===== src/rtl/mini_src_control_unit_if.sv =====
// Control-unit <-> datapath/top bundle: sequencing inputs plus every strobe, select and status line.
interface mini_src_control_unit_if #(
    parameter int unsigned OPW  = 5,
    parameter int unsigned NREG = 16
);
    logic            run;
    logic [31:0]     IR;
    logic            mem_ready;

    logic            PCout, Zlowout, Zhighout, MDRout, HIout, LOout;
    logic            PCin, MARin, MDRin, IRin, Yin, Zlowin, Zhighin, HIin, LOin, IncPC, Read;
    logic [NREG-1:0] Rout;
    logic [NREG-1:0] Rin;
    logic [OPW-1:0]  opcode;
    logic            instr_done;
    logic            halted;
    logic            fault;

    modport master (
        input  run, IR, mem_ready,
        output PCout, Zlowout, Zhighout, MDRout, HIout, LOout,
        output PCin, MARin, MDRin, IRin, Yin, Zlowin, Zhighin, HIin, LOin, IncPC, Read,
        output Rout, Rin, opcode, instr_done, halted, fault
    );

    modport slave (
        output run, IR, mem_ready,
        input  PCout, Zlowout, Zhighout, MDRout, HIout, LOout,
        input  PCin, MARin, MDRin, IRin, Yin, Zlowin, Zhighin, HIin, LOin, IncPC, Read,
        input  Rout, Rin, opcode, instr_done, halted, fault
    );
endinterface


===== src/rtl/mini_src_control_unit.sv =====
// Mini-SRC Moore control unit: fetch T0-T2, execute T3-T6 for register-only instructions.
// Strobes decode from the state register plus IR, so an async clear zeroes them in the same cycle.
module mini_src_control_unit #(
    parameter int unsigned OPW           = 5,
    parameter int unsigned NREG          = 16,
    parameter int unsigned FETCH_TIMEOUT = 16
) (
    input  logic                      clock,
    input  logic                      clear,
    mini_src_control_unit_if.master   ctrl
);
    localparam int unsigned CNTW = (FETCH_TIMEOUT > 2) ? $clog2(FETCH_TIMEOUT) : 1;

    typedef enum logic [3:0] {
        S_IDLE, S_T0, S_T1, S_T2, S_T3, S_T4, S_T5, S_T6, S_HALT
    } state_t;

    typedef enum logic [2:0] {
        C_ALU3, C_UNARY, C_MULDIV, C_NOP, C_HALT, C_ILLEGAL
    } op_class_t;

    state_t          state, state_nx;
    logic [CNTW-1:0] cnt;
    logic            fault_q;
    op_class_t       cls;
    logic            timeout_hit;
    logic            illegal_now;

    logic [4:0]      op_field;
    logic [3:0]      ra, rb, rc;
    logic            unused_ir;

    assign op_field  = ctrl.IR[31:27];
    assign ra        = ctrl.IR[26:23];
    assign rb        = ctrl.IR[22:19];
    assign rc        = ctrl.IR[18:15];
    assign unused_ir = ^ctrl.IR[14:0];

    // Register index to one-hot select; indices beyond NREG select nothing.
    function automatic logic [NREG-1:0] onehot(input logic [3:0] idx);
        logic [NREG-1:0] v;
        for (int unsigned i = 0; i < NREG; i++) v[i] = (32'(idx) == i);
        return v;
    endfunction

    always_comb begin
        case (op_field)
            5'b00011, 5'b00100, 5'b00101, 5'b00110, 5'b00111,
            5'b01000, 5'b01001, 5'b01010, 5'b01011: cls = C_ALU3;
            5'b10001, 5'b10010:                     cls = C_UNARY;
            5'b01111, 5'b10000:                     cls = C_MULDIV;
            5'b11010:                               cls = C_NOP;
            5'b11011:                               cls = C_HALT;
            default:                                cls = C_ILLEGAL;
        endcase
    end

    assign timeout_hit = (state == S_T1) && !ctrl.mem_ready && (cnt == CNTW'(FETCH_TIMEOUT - 1));
    assign illegal_now = (state == S_T3) && (cls == C_ILLEGAL);

    // State, fetch-wait counter and sticky fault.
    always_ff @(posedge clock or negedge clear) begin
        if (!clear) begin
            state   <= S_IDLE;
            cnt     <= '0;
            fault_q <= 1'b0;
        end else begin
            state <= state_nx;
            if ((state == S_T1) && !ctrl.mem_ready && !timeout_hit) cnt <= cnt + CNTW'(1);
            else                                                    cnt <= '0;
            if (timeout_hit || illegal_now) fault_q <= 1'b1;
        end
    end

    always_comb begin
        state_t end_nx;
        end_nx   = ctrl.run ? S_T0 : S_IDLE;
        state_nx = state;
        case (state)
            S_IDLE: if (ctrl.run) state_nx = S_T0;
            S_T0:   state_nx = S_T1;
            S_T1: begin
                if (ctrl.mem_ready) state_nx = S_T2;
                else if (timeout_hit) state_nx = S_HALT;
            end
            S_T2:   state_nx = S_T3;
            S_T3: begin
                case (cls)
                    C_ALU3, C_UNARY, C_MULDIV: state_nx = S_T4;
                    C_HALT:                    state_nx = S_HALT;
                    default:                   state_nx = end_nx;
                endcase
            end
            S_T4:   state_nx = (cls == C_UNARY) ? end_nx : S_T5;
            S_T5:   state_nx = (cls == C_MULDIV) ? S_T6 : end_nx;
            S_T6:   state_nx = end_nx;
            S_HALT: state_nx = S_HALT;
            default: state_nx = S_IDLE;
        endcase
    end

    always_comb begin
        ctrl.PCout = 1'b0; ctrl.Zlowout = 1'b0; ctrl.Zhighout = 1'b0;
        ctrl.MDRout = 1'b0; ctrl.HIout = 1'b0; ctrl.LOout = 1'b0;
        ctrl.PCin = 1'b0; ctrl.MARin = 1'b0; ctrl.MDRin = 1'b0; ctrl.IRin = 1'b0;
        ctrl.Yin = 1'b0; ctrl.Zlowin = 1'b0; ctrl.Zhighin = 1'b0; ctrl.HIin = 1'b0;
        ctrl.LOin = 1'b0; ctrl.IncPC = 1'b0; ctrl.Read = 1'b0;
        ctrl.Rout = '0; ctrl.Rin = '0; ctrl.opcode = '0;
        ctrl.instr_done = 1'b0;
        ctrl.halted = (state == S_HALT);
        ctrl.fault  = fault_q | illegal_now;
        case (state)
            S_T0: begin
                ctrl.PCout = 1'b1; ctrl.MARin = 1'b1; ctrl.IncPC = 1'b1; ctrl.Zlowin = 1'b1;
            end
            // PC reload from Z repeats every wait cycle; harmless since Z is unchanged.
            S_T1: begin
                ctrl.Zlowout = 1'b1; ctrl.PCin = 1'b1; ctrl.Read = 1'b1; ctrl.MDRin = 1'b1;
            end
            S_T2: begin
                ctrl.MDRout = 1'b1; ctrl.IRin = 1'b1;
            end
            S_T3: begin
                case (cls)
                    C_ALU3:   begin ctrl.Rout = onehot(rb); ctrl.Yin = 1'b1; end
                    C_UNARY: begin
                        ctrl.Rout = onehot(rb); ctrl.opcode = OPW'(op_field); ctrl.Zlowin = 1'b1;
                    end
                    C_MULDIV: begin ctrl.Rout = onehot(ra); ctrl.Yin = 1'b1; end
                    C_NOP, C_ILLEGAL: ctrl.instr_done = 1'b1;
                    default: ;
                endcase
            end
            S_T4: begin
                case (cls)
                    C_ALU3: begin
                        ctrl.Rout = onehot(rc); ctrl.opcode = OPW'(op_field); ctrl.Zlowin = 1'b1;
                    end
                    C_UNARY: begin
                        ctrl.Zlowout = 1'b1; ctrl.Rin = onehot(ra); ctrl.instr_done = 1'b1;
                    end
                    C_MULDIV: begin
                        ctrl.Rout = onehot(rb); ctrl.opcode = OPW'(op_field);
                        ctrl.Zlowin = 1'b1; ctrl.Zhighin = 1'b1;
                    end
                    default: ;
                endcase
            end
            S_T5: begin
                if (cls == C_MULDIV) begin
                    ctrl.Zlowout = 1'b1; ctrl.LOin = 1'b1;
                end else begin
                    ctrl.Zlowout = 1'b1; ctrl.Rin = onehot(ra); ctrl.instr_done = 1'b1;
                end
            end
            S_T6: begin
                ctrl.Zhighout = 1'b1; ctrl.HIin = 1'b1; ctrl.instr_done = 1'b1;
            end
            default: ;
        endcase
    end
endmodule


===== src/flat_wrapper.sv =====
// flat-port wrapper written by rule: the top's interface ports become plain ports
module mini_src_control_unit_flat 
#(
    parameter int unsigned OPW           = 5,
    parameter int unsigned NREG          = 16,
    parameter int unsigned FETCH_TIMEOUT = 16
)
  (clock, clear, ctrl_run, ctrl_IR, ctrl_mem_ready, ctrl_PCout, ctrl_Zlowout, ctrl_Zhighout, ctrl_MDRout, ctrl_HIout, ctrl_LOout, ctrl_PCin, ctrl_MARin, ctrl_MDRin, ctrl_IRin, ctrl_Yin, ctrl_Zlowin, ctrl_Zhighin, ctrl_HIin, ctrl_LOin, ctrl_IncPC, ctrl_Read, ctrl_Rout, ctrl_Rin, ctrl_opcode, ctrl_instr_done, ctrl_halted, ctrl_fault);
  mini_src_control_unit_if #(.OPW(OPW), .NREG(NREG)) ctrl_i ();
  input  logic clock;
  input  logic clear;
  input wire logic [$bits(ctrl_i.run)-1:0] ctrl_run;
  input wire logic [$bits(ctrl_i.IR)-1:0] ctrl_IR;
  input wire logic [$bits(ctrl_i.mem_ready)-1:0] ctrl_mem_ready;
  output wire logic [$bits(ctrl_i.PCout)-1:0] ctrl_PCout;
  output wire logic [$bits(ctrl_i.Zlowout)-1:0] ctrl_Zlowout;
  output wire logic [$bits(ctrl_i.Zhighout)-1:0] ctrl_Zhighout;
  output wire logic [$bits(ctrl_i.MDRout)-1:0] ctrl_MDRout;
  output wire logic [$bits(ctrl_i.HIout)-1:0] ctrl_HIout;
  output wire logic [$bits(ctrl_i.LOout)-1:0] ctrl_LOout;
  output wire logic [$bits(ctrl_i.PCin)-1:0] ctrl_PCin;
  output wire logic [$bits(ctrl_i.MARin)-1:0] ctrl_MARin;
  output wire logic [$bits(ctrl_i.MDRin)-1:0] ctrl_MDRin;
  output wire logic [$bits(ctrl_i.IRin)-1:0] ctrl_IRin;
  output wire logic [$bits(ctrl_i.Yin)-1:0] ctrl_Yin;
  output wire logic [$bits(ctrl_i.Zlowin)-1:0] ctrl_Zlowin;
  output wire logic [$bits(ctrl_i.Zhighin)-1:0] ctrl_Zhighin;
  output wire logic [$bits(ctrl_i.HIin)-1:0] ctrl_HIin;
  output wire logic [$bits(ctrl_i.LOin)-1:0] ctrl_LOin;
  output wire logic [$bits(ctrl_i.IncPC)-1:0] ctrl_IncPC;
  output wire logic [$bits(ctrl_i.Read)-1:0] ctrl_Read;
  output wire logic [$bits(ctrl_i.Rout)-1:0] ctrl_Rout;
  output wire logic [$bits(ctrl_i.Rin)-1:0] ctrl_Rin;
  output wire logic [$bits(ctrl_i.opcode)-1:0] ctrl_opcode;
  output wire logic [$bits(ctrl_i.instr_done)-1:0] ctrl_instr_done;
  output wire logic [$bits(ctrl_i.halted)-1:0] ctrl_halted;
  output wire logic [$bits(ctrl_i.fault)-1:0] ctrl_fault;
  assign ctrl_i.run = ctrl_run;
  assign ctrl_i.IR = ctrl_IR;
  assign ctrl_i.mem_ready = ctrl_mem_ready;
  assign ctrl_PCout = ctrl_i.PCout;
  assign ctrl_Zlowout = ctrl_i.Zlowout;
  assign ctrl_Zhighout = ctrl_i.Zhighout;
  assign ctrl_MDRout = ctrl_i.MDRout;
  assign ctrl_HIout = ctrl_i.HIout;
  assign ctrl_LOout = ctrl_i.LOout;
  assign ctrl_PCin = ctrl_i.PCin;
  assign ctrl_MARin = ctrl_i.MARin;
  assign ctrl_MDRin = ctrl_i.MDRin;
  assign ctrl_IRin = ctrl_i.IRin;
  assign ctrl_Yin = ctrl_i.Yin;
  assign ctrl_Zlowin = ctrl_i.Zlowin;
  assign ctrl_Zhighin = ctrl_i.Zhighin;
  assign ctrl_HIin = ctrl_i.HIin;
  assign ctrl_LOin = ctrl_i.LOin;
  assign ctrl_IncPC = ctrl_i.IncPC;
  assign ctrl_Read = ctrl_i.Read;
  assign ctrl_Rout = ctrl_i.Rout;
  assign ctrl_Rin = ctrl_i.Rin;
  assign ctrl_opcode = ctrl_i.opcode;
  assign ctrl_instr_done = ctrl_i.instr_done;
  assign ctrl_halted = ctrl_i.halted;
  assign ctrl_fault = ctrl_i.fault;
  mini_src_control_unit #(.OPW(OPW), .NREG(NREG), .FETCH_TIMEOUT(FETCH_TIMEOUT)) u_core (.clock(clock), .clear(clear), .ctrl(ctrl_i));
endmodule

===== config.mk =====
export PLATFORM = asap7
export DESIGN_NAME = mini_src_control_unit_flat
export DESIGN_NICKNAME = d
export VERILOG_FILES = /design/src/rtl/mini_src_control_unit_if.sv /design/src/rtl/mini_src_control_unit.sv /design/src/flat_wrapper.sv
export SDC_FILE = /design/constraint.sdc
export NUM_CORES = 1
export LEC_CHECK = 0
export ABC_AREA = 1
export BUFFER_PORTS_ARGS = -buffer_cell BUFx2_ASAP7_75t_R
export CORE_UTILIZATION = 50
export CORNER = TC
export CTS_BUF_LIST = BUFx4_ASAP7_75t_R BUFx8_ASAP7_75t_R
export DETAILED_ROUTE_END_ITERATION = 7
export HOLD_SLACK_MARGIN = 15.0
export PLACE_DENSITY = 0.87
export RECOVER_POWER = 25
export SLEW_MARGIN = 20
export SYNTH_ARGS = -nofsm -noshare
export SYNTH_HDL_FRONTEND = slang
export SYNTH_SLANG_ARGS = --single-unit

===== constraint.sdc =====
# times in ps, capacitances in fF
create_clock -name clock -period 970 [get_ports clock]
set_input_delay 194 -clock clock [delete_from_list [all_inputs] [get_ports clock]]
set_output_delay 194 -clock clock [all_outputs]
set_load 2 [all_outputs]

===== asap7_excerpts/config.mk =====
# Some lines of asap7/config.mk
# A value set with ?= is a default, which the design's own settings replace.
export DONT_USE_CELLS          = *x1p*_ASAP7* *xp*_ASAP7*
export DONT_USE_CELLS          += SDF* ICG*
export MIN_ROUTING_LAYER       ?= M2
export MIN_CLK_ROUTING_LAYER   ?= M4
export MAX_ROUTING_LAYER       ?= M7

===== asap7_excerpts/tech.lef =====
# Some lines of asap7/lef/asap7_tech_1x_201209.lef
LAYER M1
  TYPE ROUTING ;
  DIRECTION VERTICAL ;
  PITCH 0.036 ;
  WIDTH 0.018 ;
END M1
LAYER M2
  TYPE ROUTING ;
  DIRECTION HORIZONTAL ;
  WIDTH 0.018 ;
  PITCH 0.045 0.036 ;
END M2
LAYER M3
  TYPE ROUTING ;
  DIRECTION VERTICAL ;
  PITCH 0.036 ;
  WIDTH 0.018 ;
END M3
LAYER M4
  TYPE ROUTING ;
  DIRECTION HORIZONTAL ;
  PITCH 0.048 ;
  WIDTH 0.024 ;
END M4
LAYER M5
  TYPE ROUTING ;
  DIRECTION VERTICAL ;
  PITCH 0.048 ;
  WIDTH 0.024 ;
END M5
LAYER M6
  TYPE ROUTING ;
  DIRECTION HORIZONTAL ;
  PITCH 0.064 ;
  WIDTH 0.032 ;
END M6
LAYER M7
  TYPE ROUTING ;
  DIRECTION VERTICAL ;
  PITCH 0.064 ;
  WIDTH 0.032 ;
  TYPE ROUTING ;
  DIRECTION VERTICAL ;
END M7
# Some lines of asap7/lef/asap7sc7p5t_28_R_1x_220121a.lef
SITE asap7sc7p5t
  CLASS CORE ;
  SIZE 0.054 BY 0.270 ;
END asap7sc7p5t

===== asap7_excerpts/setRC.tcl =====
# Some lines of asap7/setRC.tcl
# Resistance in kohm and capacitance in fF, per um of wire. Final timing uses extracted values instead.
set_layer_rc -layer M2 -resistance 4.62311E-02 -capacitance 1.84542E-01
set_layer_rc -layer M3 -resistance 3.63251E-02 -capacitance 1.53955E-01
set_layer_rc -layer M4 -resistance 2.03083E-02 -capacitance 1.89434E-01
set_layer_rc -layer M5 -resistance 1.93005E-02 -capacitance 1.71593E-01
set_layer_rc -layer M6 -resistance 1.18619E-02 -capacitance 1.76146E-01
set_layer_rc -layer M7 -resistance 1.25311E-02 -capacitance 1.47030E-01
set_wire_rc -signal -resistance 3.23151E-02 -capacitance 1.73323E-01
set_wire_rc -clock -resistance 5.13971E-02 -capacitance 1.44549E-01

===== asap7_excerpts/cells.lib =====
/* An excerpt, not the whole library; the values are those that the flow read. Cells: for some kinds
   of gate, the type with the most total area after synthesis of run 1. Some cells of the worst
   setup path after synthesis of run 1 are included. Some of that path's arcs have their delay
   table, with only the index points near the path's slews and loads. Of an arc's conditions, only
   those that set its delay on the path are kept. All files have the units and conditions of the
   first. Other cells, attributes and tables are omitted. */
/* asap7/lib/NLDM/asap7sc7p5t_AO_RVT_TT_nldm_211120.lib.gz */
library (asap7sc7p5t_AO_RVT_TT_nldm_211120) {
  delay_model : table_lookup;
  capacitive_load_unit (1,ff);
  leakage_power_unit : "1pW";
  time_unit : "1ps";
  voltage_unit : "1V";
  input_threshold_pct_fall : 50;
  input_threshold_pct_rise : 50;
  nom_temperature : 25;
  nom_voltage : 0.7;
  output_threshold_pct_fall : 50;
  output_threshold_pct_rise : 50;
  slew_lower_threshold_pct_fall : 10;
  slew_lower_threshold_pct_rise : 10;
  slew_upper_threshold_pct_fall : 90;
  slew_upper_threshold_pct_rise : 90;
  operating_conditions (PVT_0P7V_25C) {
    process : 1;
    temperature : 25;
    voltage : 0.7;
  }
  lu_table_template (delay_template_7x7_x1) {
    variable_1 : input_net_transition;
    variable_2 : total_output_net_capacitance;
  }
  cell (AOI21x1_ASAP7_75t_R) {
    area : 0.11664;
    leakage_power () {
      value : 126.959;
    }
    pin (Y) {
      direction : output;
      function : "(!A1 * !B) + (!A2 * !B)";
      timing () {
        related_pin : "A2";
        timing_sense : negative_unate;
        timing_type : combinational;
        cell_rise (delay_template_7x7_x1) {
          index_1 ("10, 20, 40");
          index_2 ("2.88, 5.76, 11.52");
          values ( \
            "20.0967, 31.2791, 53.5571", \
            "22.8172, 33.9947, 56.2696", \
            "27.8388, 39.3208, 61.6117" \
          );
        }
      }
    }
    pin (A1) {
      direction : input;
      capacitance : 1.11252;
    }
    pin (A2) {
      direction : input;
      capacitance : 0.963289;
    }
    pin (B) {
      direction : input;
      capacitance : 1.13437;
    }
  }
}
/* asap7/lib/NLDM/asap7sc7p5t_INVBUF_RVT_TT_nldm_220122.lib.gz */
library (asap7sc7p5t_INVBUF_RVT_TT_nldm_211120) {
  lu_table_template (delay_template_7x7_x1) {
    variable_1 : input_net_transition;
    variable_2 : total_output_net_capacitance;
  }
  cell (BUFx6f_ASAP7_75t_R) {
    area : 0.1458;
    pin (Y) {
      direction : output;
      function : "A";
      timing () {
        related_pin : "A";
        timing_sense : positive_unate;
        timing_type : combinational;
        cell_fall (delay_template_7x7_x1) {
          index_1 ("5, 10");
          index_2 ("2.88, 5.76, 11.52");
          values ( \
            "15.8558, 18.1043, 21.8641", \
            "17.6858, 19.9362, 23.7036" \
          );
        }
      }
    }
    pin (A) {
      direction : input;
      capacitance : 1.20287;
    }
  }
}
/* asap7/lib/NLDM/asap7sc7p5t_OA_RVT_TT_nldm_211120.lib.gz */
library (asap7sc7p5t_OA_RVT_TT_nldm_211120) {
  lu_table_template (delay_template_7x7_x1) {
    variable_1 : input_net_transition;
    variable_2 : total_output_net_capacitance;
  }
  cell (OAI21x1_ASAP7_75t_R) {
    area : 0.11664;
    pin (Y) {
      direction : output;
      function : "(!A1 * !A2) + (!B)";
      timing () {
        related_pin : "A2";
        timing_sense : negative_unate;
        timing_type : combinational;
        cell_rise (delay_template_7x7_x1) {
          index_1 ("10, 20");
          index_2 ("2.88, 5.76");
          values ( \
            "20.1832, 31.3675", \
            "22.8561, 34.0502" \
          );
        }
      }
    }
    pin (A1) {
      direction : input;
      capacitance : 1.1124;
    }
    pin (A2) {
      direction : input;
      capacitance : 0.952497;
    }
    pin (B) {
      direction : input;
      capacitance : 1.25069;
    }
  }
}
/* asap7/lib/NLDM/asap7sc7p5t_SEQ_RVT_TT_nldm_220123.lib */
library (asap7sc7p5t_SEQ_RVT_TT_nldm_220123) {
  cell (DFFASRHQNx1_ASAP7_75t_R) {
    area : 0.37908;
    leakage_power () {
      value : 288.555;
    }
    pin (QN) {
      direction : output;
      function : "IQN";
    }
    pin (CLK) {
      direction : input;
      capacitance : 0.462899;
    }
    pin (D) {
      direction : input;
      capacitance : 0.561679;
    }
    pin (RESETN) {
      direction : input;
      capacitance : 0.73979;
    }
    pin (SETN) {
      direction : input;
      capacitance : 1.07945;
    }
    ff (IQN,IQNN) {
      clear : "!SETN";
      clocked_on : "CLK";
      next_state : "!D";
      preset : "!RESETN";
    }
  }
}
/* asap7/lib/NLDM/asap7sc7p5t_SIMPLE_RVT_TT_nldm_211120.lib.gz */
library (asap7sc7p5t_SIMPLE_RVT_TT_nldm_211120) {
  lu_table_template (delay_template_7x7_x1) {
    variable_1 : input_net_transition;
    variable_2 : total_output_net_capacitance;
  }
  cell (AND2x2_ASAP7_75t_R) {
    area : 0.08748;
    leakage_power () {
      value : 149.786;
    }
    pin (Y) {
      direction : output;
      function : "(A * B)";
    }
    pin (A) {
      direction : input;
      capacitance : 0.483326;
    }
    pin (B) {
      direction : input;
      capacitance : 0.526322;
    }
  }
  cell (NAND2x1_ASAP7_75t_R) {
    area : 0.08748;
    leakage_power () {
      value : 91.2355;
    }
    pin (Y) {
      direction : output;
      function : "(!A) + (!B)";
    }
    pin (A) {
      direction : input;
      capacitance : 0.990183;
    }
    pin (B) {
      direction : input;
      capacitance : 0.990331;
    }
  }
  cell (NOR2x1_ASAP7_75t_R) {
    area : 0.08748;
    leakage_power () {
      value : 82.0628;
    }
    pin (Y) {
      direction : output;
      function : "(!A * !B)";
    }
    pin (A) {
      direction : input;
      capacitance : 1.00136;
    }
    pin (B) {
      direction : input;
      capacitance : 1.01718;
    }
  }
  cell (XOR2x1_ASAP7_75t_R) {
    area : 0.17496;
    pin (Y) {
      direction : output;
      function : "(A * !B) + (!A * B)";
      timing () {
        related_pin : "B";
        timing_sense : positive_unate;
        timing_type : combinational;
        when : "!A";
        cell_fall (delay_template_7x7_x1) {
          index_1 ("10, 20");
          index_2 ("0.72, 1.44, 2.88");
          values ( \
            "23.4832, 25.4951, 28.8014", \
            "26.6761, 28.7041, 32.0501" \
          );
        }
      }
    }
    pin (A) {
      direction : input;
      capacitance : 1.519;
    }
    pin (B) {
      direction : input;
      capacitance : 1.52258;
    }
  }
}

==> The excerpt's cells in the synthesized netlist of run 1 <==
{ "synth_cell_usage": {"columns": ["cell_type", "n", "total_area_um2"], "rows": [
  ["NAND2x1", 43, 3.762],
  ["DFFASRHQNx1", 9, 3.412],
  ["AOI21x1", 25, 2.916],
  ["NOR2x1", 29, 2.537],
  ["AND2x2", 25, 2.187],
  ["OAI21x1", 8, 0.933],
  ["XOR2x1", 1, 0.175],
  ["BUFx6f", 1, 0.146],
  ["types not in the excerpt (24)", 159, 15.047],
  ["all cells", 300, 31.114]
]} }

==> Cell delays on the worst setup path before layout of run 1 <==
Ideal clock, no wire load.
{ "synth_path_start": {"path_kind": "input to output", "input_arrival_ps": 194.0} }
{ "synth_arcs": {"columns": ["cell_type", "arc", "edge_in_out", "input_slew_ps", "output_load_fF", "cell_delay_ps", "t_out_ps"], "rows": [
  ["BUFx6f", "A -> Y", "fall -> fall", 0.0, 5.73, 16.2, 210.2],
  ["XOR2x1", "B -> Y", "fall -> fall", 11.2, 0.95, 24.5, 234.8],
  ["OAI21x1", "A2 -> Y", "fall -> rise", 12.9, 3.17, 22.1, 256.9],
  ["NAND2x2", "A -> Y", "rise -> fall", 35.0, 5.30, 19.7, 276.5],
  ["NAND2x2", "A -> Y", "fall -> rise", 23.1, 9.91, 34.0, 310.5],
  ["NOR2x2", "B -> Y", "rise -> fall", 51.4, 2.97, 21.8, 332.3],
  ["AOI21x1", "A2 -> Y", "fall -> rise", 32.3, 3.99, 30.3, 362.6],
  ["NOR2x2", "B -> Y", "rise -> fall", 43.3, 5.50, 26.5, 389.1],
  ["BUFx12f", "A -> Y", "fall -> fall", 28.8, 9.86, 25.9, 415.0],
  ["AND2x4", "B -> Y", "fall -> fall", 11.7, 2.00, 19.6, 434.7]
]} }
{ "synth_capture": {"t_arrival_ps": 434.7, "required_time_ps": 776.0, "path_slack_ps": 341.3} }

==> impl_summary.txt, run 1 <==
----------------------------------------------------
[Worst setup path]
  Worst setup path startpoint ... ctrl_IR[31]
  Reg2reg setup slack ... 698 ps
  Signal arrival time at the worst endpoint ... 530 ps
  Reg2Reg Launch Point ... u_core.state[3]$_DFFE_PN0P_
  Critical Path Start Type ... primary input
  Data required, critical path ... 776 ps
  Sort of element at the end of the critical path ... output pin
  Critical path type ... in -> out
  Peak fanout along the critical path ... 17

[Power]
  Power consumption ... 0.0854 mW
  PD cells ... 2290 nW/um2
  Highest ir drop seen on vdd ... 0.000729 V
  Leakage power figure ... 33.4 nW

[Layout]
  Most frequent cells in the layout ... BUFx2_ASAP7_75t_R (75), NAND2x1_ASAP7_75t_R (43), INVx1_ASAP7_75t_R (38)
  Fill cell count ... 324
  Total area of multi-input combinational cells ... 23.9 um2
  Leading cell type in the layout, fill and taps excluded ... BUFx2_ASAP7_75t_R
  Area added between synthesis and finish ... 19.8%
  Final cell utilization of the core ... 63.0%
  Layout Cell Area excl Fill ... 37.3 um2
  Number of antenna diodes ... 0
  Layout cell share with drive strength beyond 1 ... 36.7%
  Flip-flop and latch area ... 3.41 um2
  Fin cells ... 424
  Post-layout nets ... 405

[Clocking]
  CTS resizes ... 0
  Cell at the root of the clock tree ... BUFx4_ASAP7_75t_R
  Cts hold-fix bufs ... 0
  # Post-CTS Setup Buffers ... 0
  Clock sinks ... 9
  Maximum level of the CTS H-tree ... 1
  Clock transition at the register clock pins on the worst setup and hold paths after CTS ... 14 ps
  TritonCTS clock tree ... built
  Max Buffers Root-to-Sink ... 2
  Clock latency of the later-clocked register in the worst-skew pair ... 47 ps
  Number of CTS-inserted buffers ... 3

[Global routing]
  M3 demand-to-capacity share in global routing ... 16.0%
  First-pass GRT wire length ... 1.06 mm
  Total gr overflow ... 0
  GRT Max-Usage Layer ... M2
  Overall fraction of global-route tracks in use ... 8.17%
  Via count of the first global-routing pass ... 2434
  GR M4 Demand/Resource ... 1.94%
  Grt M2 use ... 18.7%
  Pin count of the biggest net entering global routing ... 18

[Placed design]
  Post-DP HPWL ... 582 um
  PortBufs ... 75
  Post-Place Cells ... 420
  Placed cell area ... 36.9 um2
  Dpl ws ... 249 ps
  Placer congestion estimate ... 0.569

[Detailed routing]
  First-pass iteration count of the detailed router ... 3
  Detailed-routed wire length on M4 ... 60 um
  Sum of routed wire length over all layers ... 656 um
  Via total after detailed routing ... 2647
  DRT M2 WL ... 249 um
  Routed wl M3 ... 311 um
  Drt drc ... 0
  Routed length per placed instance ... 1.55 um
  Antenna Violating Nets Remaining ... 0
  Iter 0 DRT Violations ... 51
  Mean number of vias per cell ... 6.24

[Logic synthesis]
  Ys flop type ... DFFASRHQNx1_ASAP7_75t_R
  Async set-or-reset flop fraction in the synthesized netlist ... 100%
  Gate count after technology mapping ... 300
  Post-synthesis xor/xnor area fraction ... 0.562%
  Sequential share of the synthesized area ... 11.0%
  Avg Synthesized Cell Area ... 0.104 um2
  Number of distinct library cells after synthesis ... 32
  Portion of synthesized cell area occupied by the leading cell type ... 12.1%
  Simple-gate portion of the synthesized area ... 58.3%
  Compound-gate portion of the synthesized area ... 17.9%
  Dominant cells by area after synthesis ... NAND2x1_ASAP7_75t_R (12%), DFFASRHQNx1_ASAP7_75t_R (11%), AOI21x1_ASAP7_75t_R (9.4%)
  Dominant combinational cell family by area after synthesis ... simple AND/OR/NAND/NOR gates
  Share of synthesized cell area in full adder, half adder and majority cells ... 0%
  YS warnings ... 1
  Summed instance area of the synthesized netlist ... 31.1 um2
  Register bit count reported by yosys ... 9
  Cell taking the most area after synthesis ... NAND2x1_ASAP7_75t_R

[Run]
  Max cap viols ... 0

[Die]
  Placement row count ... 28
  Floorplan die area ... 97.8 um2
  Core Footprint ... 59.2 um2
  Initial Util ... 52.6%
  Width of the chip ... 9.89 um
  Number of ports placed on the die boundary ... 93
  Die height ... 9.89 um

[Timing]
  Fmax ... 1.38 GHz
  Maximum clock skew at final layout ... 1.55 ps
  Total of endpoints with negative setup slack in the final report ... 0
  Worst setup slack after layout ... 246 ps
  Count of pins over their slew limit ... 0
  RSZ-0062 raised after global routing ... false
  Final clock period utilization by the worst path ... 74.6%
  Setup TNS ... 0 ps
  Actual transition at the worst max-transition pin ... 165 ps
  Number of hold violations in the final report ... 0
  Fin Hold WS ... 68.9 ps
  Final critical delay including setup and external delays ... 724 ps
  Max-slew headroom ... 48.6%

[Hold path]
  Source of the worst hold timing path ... u_core.cnt[1]$_DFF_PN0_
  Worst hold-check path type ... reg -> reg

[Status]
  Status ... finished, final reports clean

----------------------------------------------------
-- worst paths after layout --
| path | to | cells past startpoint |
|---|---|---|
| max | ctrl_Rin[1] | 10 |
| max reg2reg | u_core.state[2]$_DFFE_PN0P_ | 7 |
| max in group asynchronous | u_core.cnt[0]$_DFF_PN0_ | 1 |
| min reg2reg | u_core.cnt[1]$_DFF_PN0_ | 2 |
| min in group asynchronous | u_core.cnt[3]$_DFF_PN0_ | 1 |
| min | u_core.cnt[1]$_DFF_PN0_ | 2 |
-- cells by family after synthesis --
family / count (synthesis)
flops: 9
compound gates: 50
simple gates: 175
other cells: 2
xor+xnor: 1
buf+inv: 63
-- routing by layer --
| metal | part of all wire (%) | vias to the layer above |
|---|---|---|
| M7 | 0 | - |
| M6 | 0 | 0 |
| M5 | 5.3 | 0 |
| M4 | 9.1 | 49 |
| M3 | 47 | 162 |
| M2 | 38 | 1358 |
| M1 | - | 1078 |
-- report_power, final --
group          switching [mW]  internal [mW]
logic                  0.0346         0.0237
clock network         0.00380        0.00733
registers             0.00284         0.0130
total                  0.0412         0.0441
-- worst max-delay path, cell delays in order --
cell and delay [ps]:
BUFx2_ASAP7_75t_R 21, INVx2_ASAP7_75t_R 17, AOI21x1_ASAP7_75t_R 22, NAND2x1_ASAP7_75t_R 13, OAI21x1_ASAP7_75t_R 77, NOR2x2_ASAP7_75t_R 42
AOI21x1_ASAP7_75t_R 35, NOR2x2_ASAP7_75t_R 43, AND2x2_ASAP7_75t_R 35, BUFx2_ASAP7_75t_R 21
-- registers in the layout (all words and copies together) (netlist names) --
register	cells
u_core.cnt	4
u_core.fault_q	1
u_core.state	4
-- cell usage after synthesis, types with 2 or more instances --
library cell / number
BUFx2_ASAP7_75t_R: 17
OAI21x1_ASAP7_75t_R: 8
OR2x2_ASAP7_75t_R: 2
AND2x2_ASAP7_75t_R: 25
NAND2x1_ASAP7_75t_R: 43
AND2x4_ASAP7_75t_R: 11
NAND2x2_ASAP7_75t_R: 3
OR3x1_ASAP7_75t_R: 7
INVx1_ASAP7_75t_R: 38
AOI21x1_ASAP7_75t_R: 25
AND3x1_ASAP7_75t_R: 20
DFFASRHQNx1_ASAP7_75t_R: 9
OAI22x1_ASAP7_75t_R: 2
NAND3x1_ASAP7_75t_R: 16
NOR2x1_ASAP7_75t_R: 29
NOR3x1_ASAP7_75t_R: 4
AND4x1_ASAP7_75t_R: 8
AO21x1_ASAP7_75t_R: 10
INVx2_ASAP7_75t_R: 4
NOR2x2_ASAP7_75t_R: 5
OA21x2_ASAP7_75t_R: 3
-- final cells by class --
class | instances | share of cell area [%]
Inverter | 43 | 5.32
Tap cell | 56 | 4.38
Tie cell | 11 | 1.29
Multi-Input combinational cell | 226 | 64.1
Sequential cell | 9 | 9.15
Timing Repair Buffer | 75 | 14.7
Clock buffer | 4 | 1.10
No activity file was read; power rests on OpenSTA's default activity.
==> run 2: changes to the inputs <==
- CORE_UTILIZATION: 50 -> 47
- PLACE_DENSITY: 0.87 -> 0.86
- clock period: 970 -> 621 ps (I/O delays scaled with it)
==> run 2 against run 1 <==
Effect of this change:
- wire length increased by 2.1%
- highest routed layer unchanged
- worst hold slack got worse by 0.25 ps
- clock skew shrank 0.078 ps
- critical endpoint is now ctrl_Rin[2]
- design area increased by 0.23%
- die area rose by 5.1%
- critical path depth up 2
- largest cell class unchanged
- combinational power grew 56%
- sequential share of layout area about the same
==> impl_summary.txt, run 2 (synthesized netlist as in run 1, its figures left out) <==
----------------------------------------------------
[Worst setup path]
  Data required, critical path ... 497 ps
  Most prevalent standard cell on the critical path ... NOR2x2_ASAP7_75t_R
  Critical Path Start Type ... primary input
  Sort of element at the end of the critical path ... output pin
  Peak fanout along the critical path ... 16
  Cell with the largest stage delay on the worst path ... NAND2x1_ASAP7_75t_R
  Peak per-stage delay on the critical path ... 54 ps
  Signal arrival time at the worst endpoint ... 455 ps
  Buffer and inverter count on the worst path ... 4
  Critical path type ... in -> out
  Cells traversed along the worst timing path ... BUFx2 > INVx2 > AOI21x1 > INVx2 > NOR2x2 > NOR2x2 > NAND2x1 > NOR2x2 > AOI21x1 > NOR2x2 > AND2x2 > BUFx2
  CP top delay family ... simple AND/OR/NAND/NOR gates

[Clocking]
  Clock transition at the register clock pins on the worst setup and hold paths after CTS ... 13 ps
  Cell at the root of the clock tree ... BUFx4_ASAP7_75t_R
  Clock latency of the later-clocked register in the worst-skew pair ... 47 ps
  Number of CTS-inserted buffers ... 3
  Clock sinks ... 9
  TritonCTS clock tree ... built
  Maximum level of the CTS H-tree ... 1
  # Post-CTS Setup Buffers ... 0
  Max Buffers Root-to-Sink ... 2
  Cts hold-fix bufs ... 0
  CTS resizes ... 0

[Placed design]
  Post-Place Cells ... 423
  Post-DP HPWL ... 595 um
  PortBufs ... 75
  Placer congestion estimate ... 0.584

[Layout]
  Post-layout nets ... 406
  Fill cell count ... 352
  Leading cell type in the layout, fill and taps excluded ... BUFx2_ASAP7_75t_R
  Top flop regs ... u_core.cnt x4, u_core.state x4, u_core.fault_q x1
  Layout cell share with drive strength beyond 1 ... 36.6%
  Fin cells ... 427
  Final cell utilization of the core ... 58.9%
  Most frequent cells in the layout ... BUFx2_ASAP7_75t_R (75), NAND2x1_ASAP7_75t_R (44), INVx1_ASAP7_75t_R (38)
  Area added between synthesis and finish ... 20.1%
  Number of antenna diodes ... 0

[Timing]
  Fin Hold WS ... 68.7 ps
  Maximum clock skew at final layout ... 1.48 ps
  Max-slew headroom ... 62.9%
  Total of endpoints with negative setup slack in the final report ... 0
  Final clock period utilization by the worst path ... 93.2%
  Number of hold violations in the final report ... 0
  Actual transition at the worst max-transition pin ... 119 ps
  RSZ-0062 raised after global routing ... false
  Fmax ... 1.73 GHz
  Final critical delay including setup and external delays ... 579 ps
  Count of pins over their slew limit ... 0
  Setup TNS ... 0 ps

[Global routing]
  First-pass GRT wire length ... 1.07 mm
  Total gr overflow ... 0
  Overall fraction of global-route tracks in use ... 8.00%
  Via count of the first global-routing pass ... 2470
  Pin count of the biggest net entering global routing ... 17

[Detailed routing]
  Mean number of vias per cell ... 6.15
  Sum of routed wire length over all layers ... 670 um
  Via total after detailed routing ... 2626
  Routed wl M3 ... 323 um
  Iter 0 DRT Violations ... 30
  Routed length per placed instance ... 1.57 um
  Antenna Violating Nets Remaining ... 0
  Drt drc ... 0
  DRT M2 WL ... 246 um
  First-pass iteration count of the detailed router ... 4
  Detailed-routed wire length on M4 ... 55 um

[Die]
  Die height ... 10.1 um
  Floorplan die area ... 103 um2
  Number of ports placed on the die boundary ... 93
  Placement row count ... 29
  Core Footprint ... 63.4 um2
  Initial Util ... 49.1%
  Width of the chip ... 10.1 um

[Status]
  Status ... finished, final reports clean

[Power]
  Power consumption ... 0.133 mW
  Leakage power figure ... 33.4 nW
  Combinational group share of total power ... 68.5%
  Int Power ... 0.0691 mW
  Fraction of power spent switching nets ... 48.2%
  Relative contribution of the clock network to total power ... 13.0%
  PD cells ... 3570 nW/um2
  Highest ir drop seen on vdd ... 0.00101 V
  Reported net switching power ... 0.0644 mW
  Proportion of power drawn by flip-flops and latches ... 18.5%

[Run]
  Max cap viols ... 0

[Hold path]
  Worst hold-check path type ... reg -> reg

----------------------------------------------------
run 2: changes by cell type in the layout (fill, tap and decap cells not counted):
| cell | previous run | this run |
|---|---|---|
| NAND2x1_ASAP7_75t_R | 43 | 44 |
| NAND2x2_ASAP7_75t_R | 3 | 2 |
| BUFx3_ASAP7_75t_R | 0 | 1 |
run 2: metrics by stage:
stage	worst slack (ps)	cell area, um2
2_1_floorplan	132	31.5
3_3_place_gp	72.4	37.0
3_5_place_dp	69.0	37.0
4_1_cts	68.5	37.4
5_1_grt	28.3	37.4
6_report	42.2	37.4
run 2: worst register-to-register path, delay by kind of cell, from the launching register on:
kind | cells | stage delay, ps
AND/OR/NAND/NOR | 4 | 110
AO/OA/AOI/OAI | 1 | 39
buffers and inverters | 1 | 32
flip-flops | 1 | 72
run 2: power groups by stage:
stage          registers [mW]  clock network (mW)  logic (mW)
2_1_floorplan          0.0240                   0      0.0772
3_3_place_gp           0.0248                   0      0.0908
3_5_place_dp           0.0249                   0      0.0919
4_1_cts                0.0246              0.0175      0.0919
5_1_grt                0.0251              0.0182      0.0956
6_report               0.0247              0.0173      0.0913
run 2: layout make-up:
cell class	count	area, um2	area share, %
Sequential cell	9	3.41	9.13
Clock buffer	4	0.408	1.09
Timing Repair Buffer	76	5.55	14.9
Multi-Input combinational cell	226	23.8	63.8
Tie cell	11	0.481	1.29
Tap cell	58	1.69	4.53
Inverter	43	1.98	5.31
run 2: path summary, 6_finish.rpt:
path | to | cells past startpoint | startpoint | slack [ps]
hold / removal | u_core.cnt[1]$_DFF_PN0_ | 2 | u_core.cnt[1]$_DFF_PN0_ | 69
max in group asynchronous | u_core.state[1]$_DFFE_PN0P_ | 1 | clear | 535
setup / recovery | ctrl_Rin[2] | 12 | ctrl_IR[31] | 42
hold reg to reg | u_core.cnt[1]$_DFF_PN0_ | 2 | u_core.cnt[1]$_DFF_PN0_ | 69
min in group asynchronous | u_core.cnt[3]$_DFF_PN0_ | 1 | clear | 75
setup reg to reg | u_core.state[2]$_DFFE_PN0P_ | 6 | u_core.state[0]$_DFFE_PN0P_ | 350
run 2: routing by layer:
layer | track usage (%) | part of all wire [%]
M7 | 0 | 0
M6 | 0 | 0
M5 | 3.38 | 6.6
M4 | 1.95 | 8.2
M3 | 16.0 | 48
M2 | 17.4 | 37
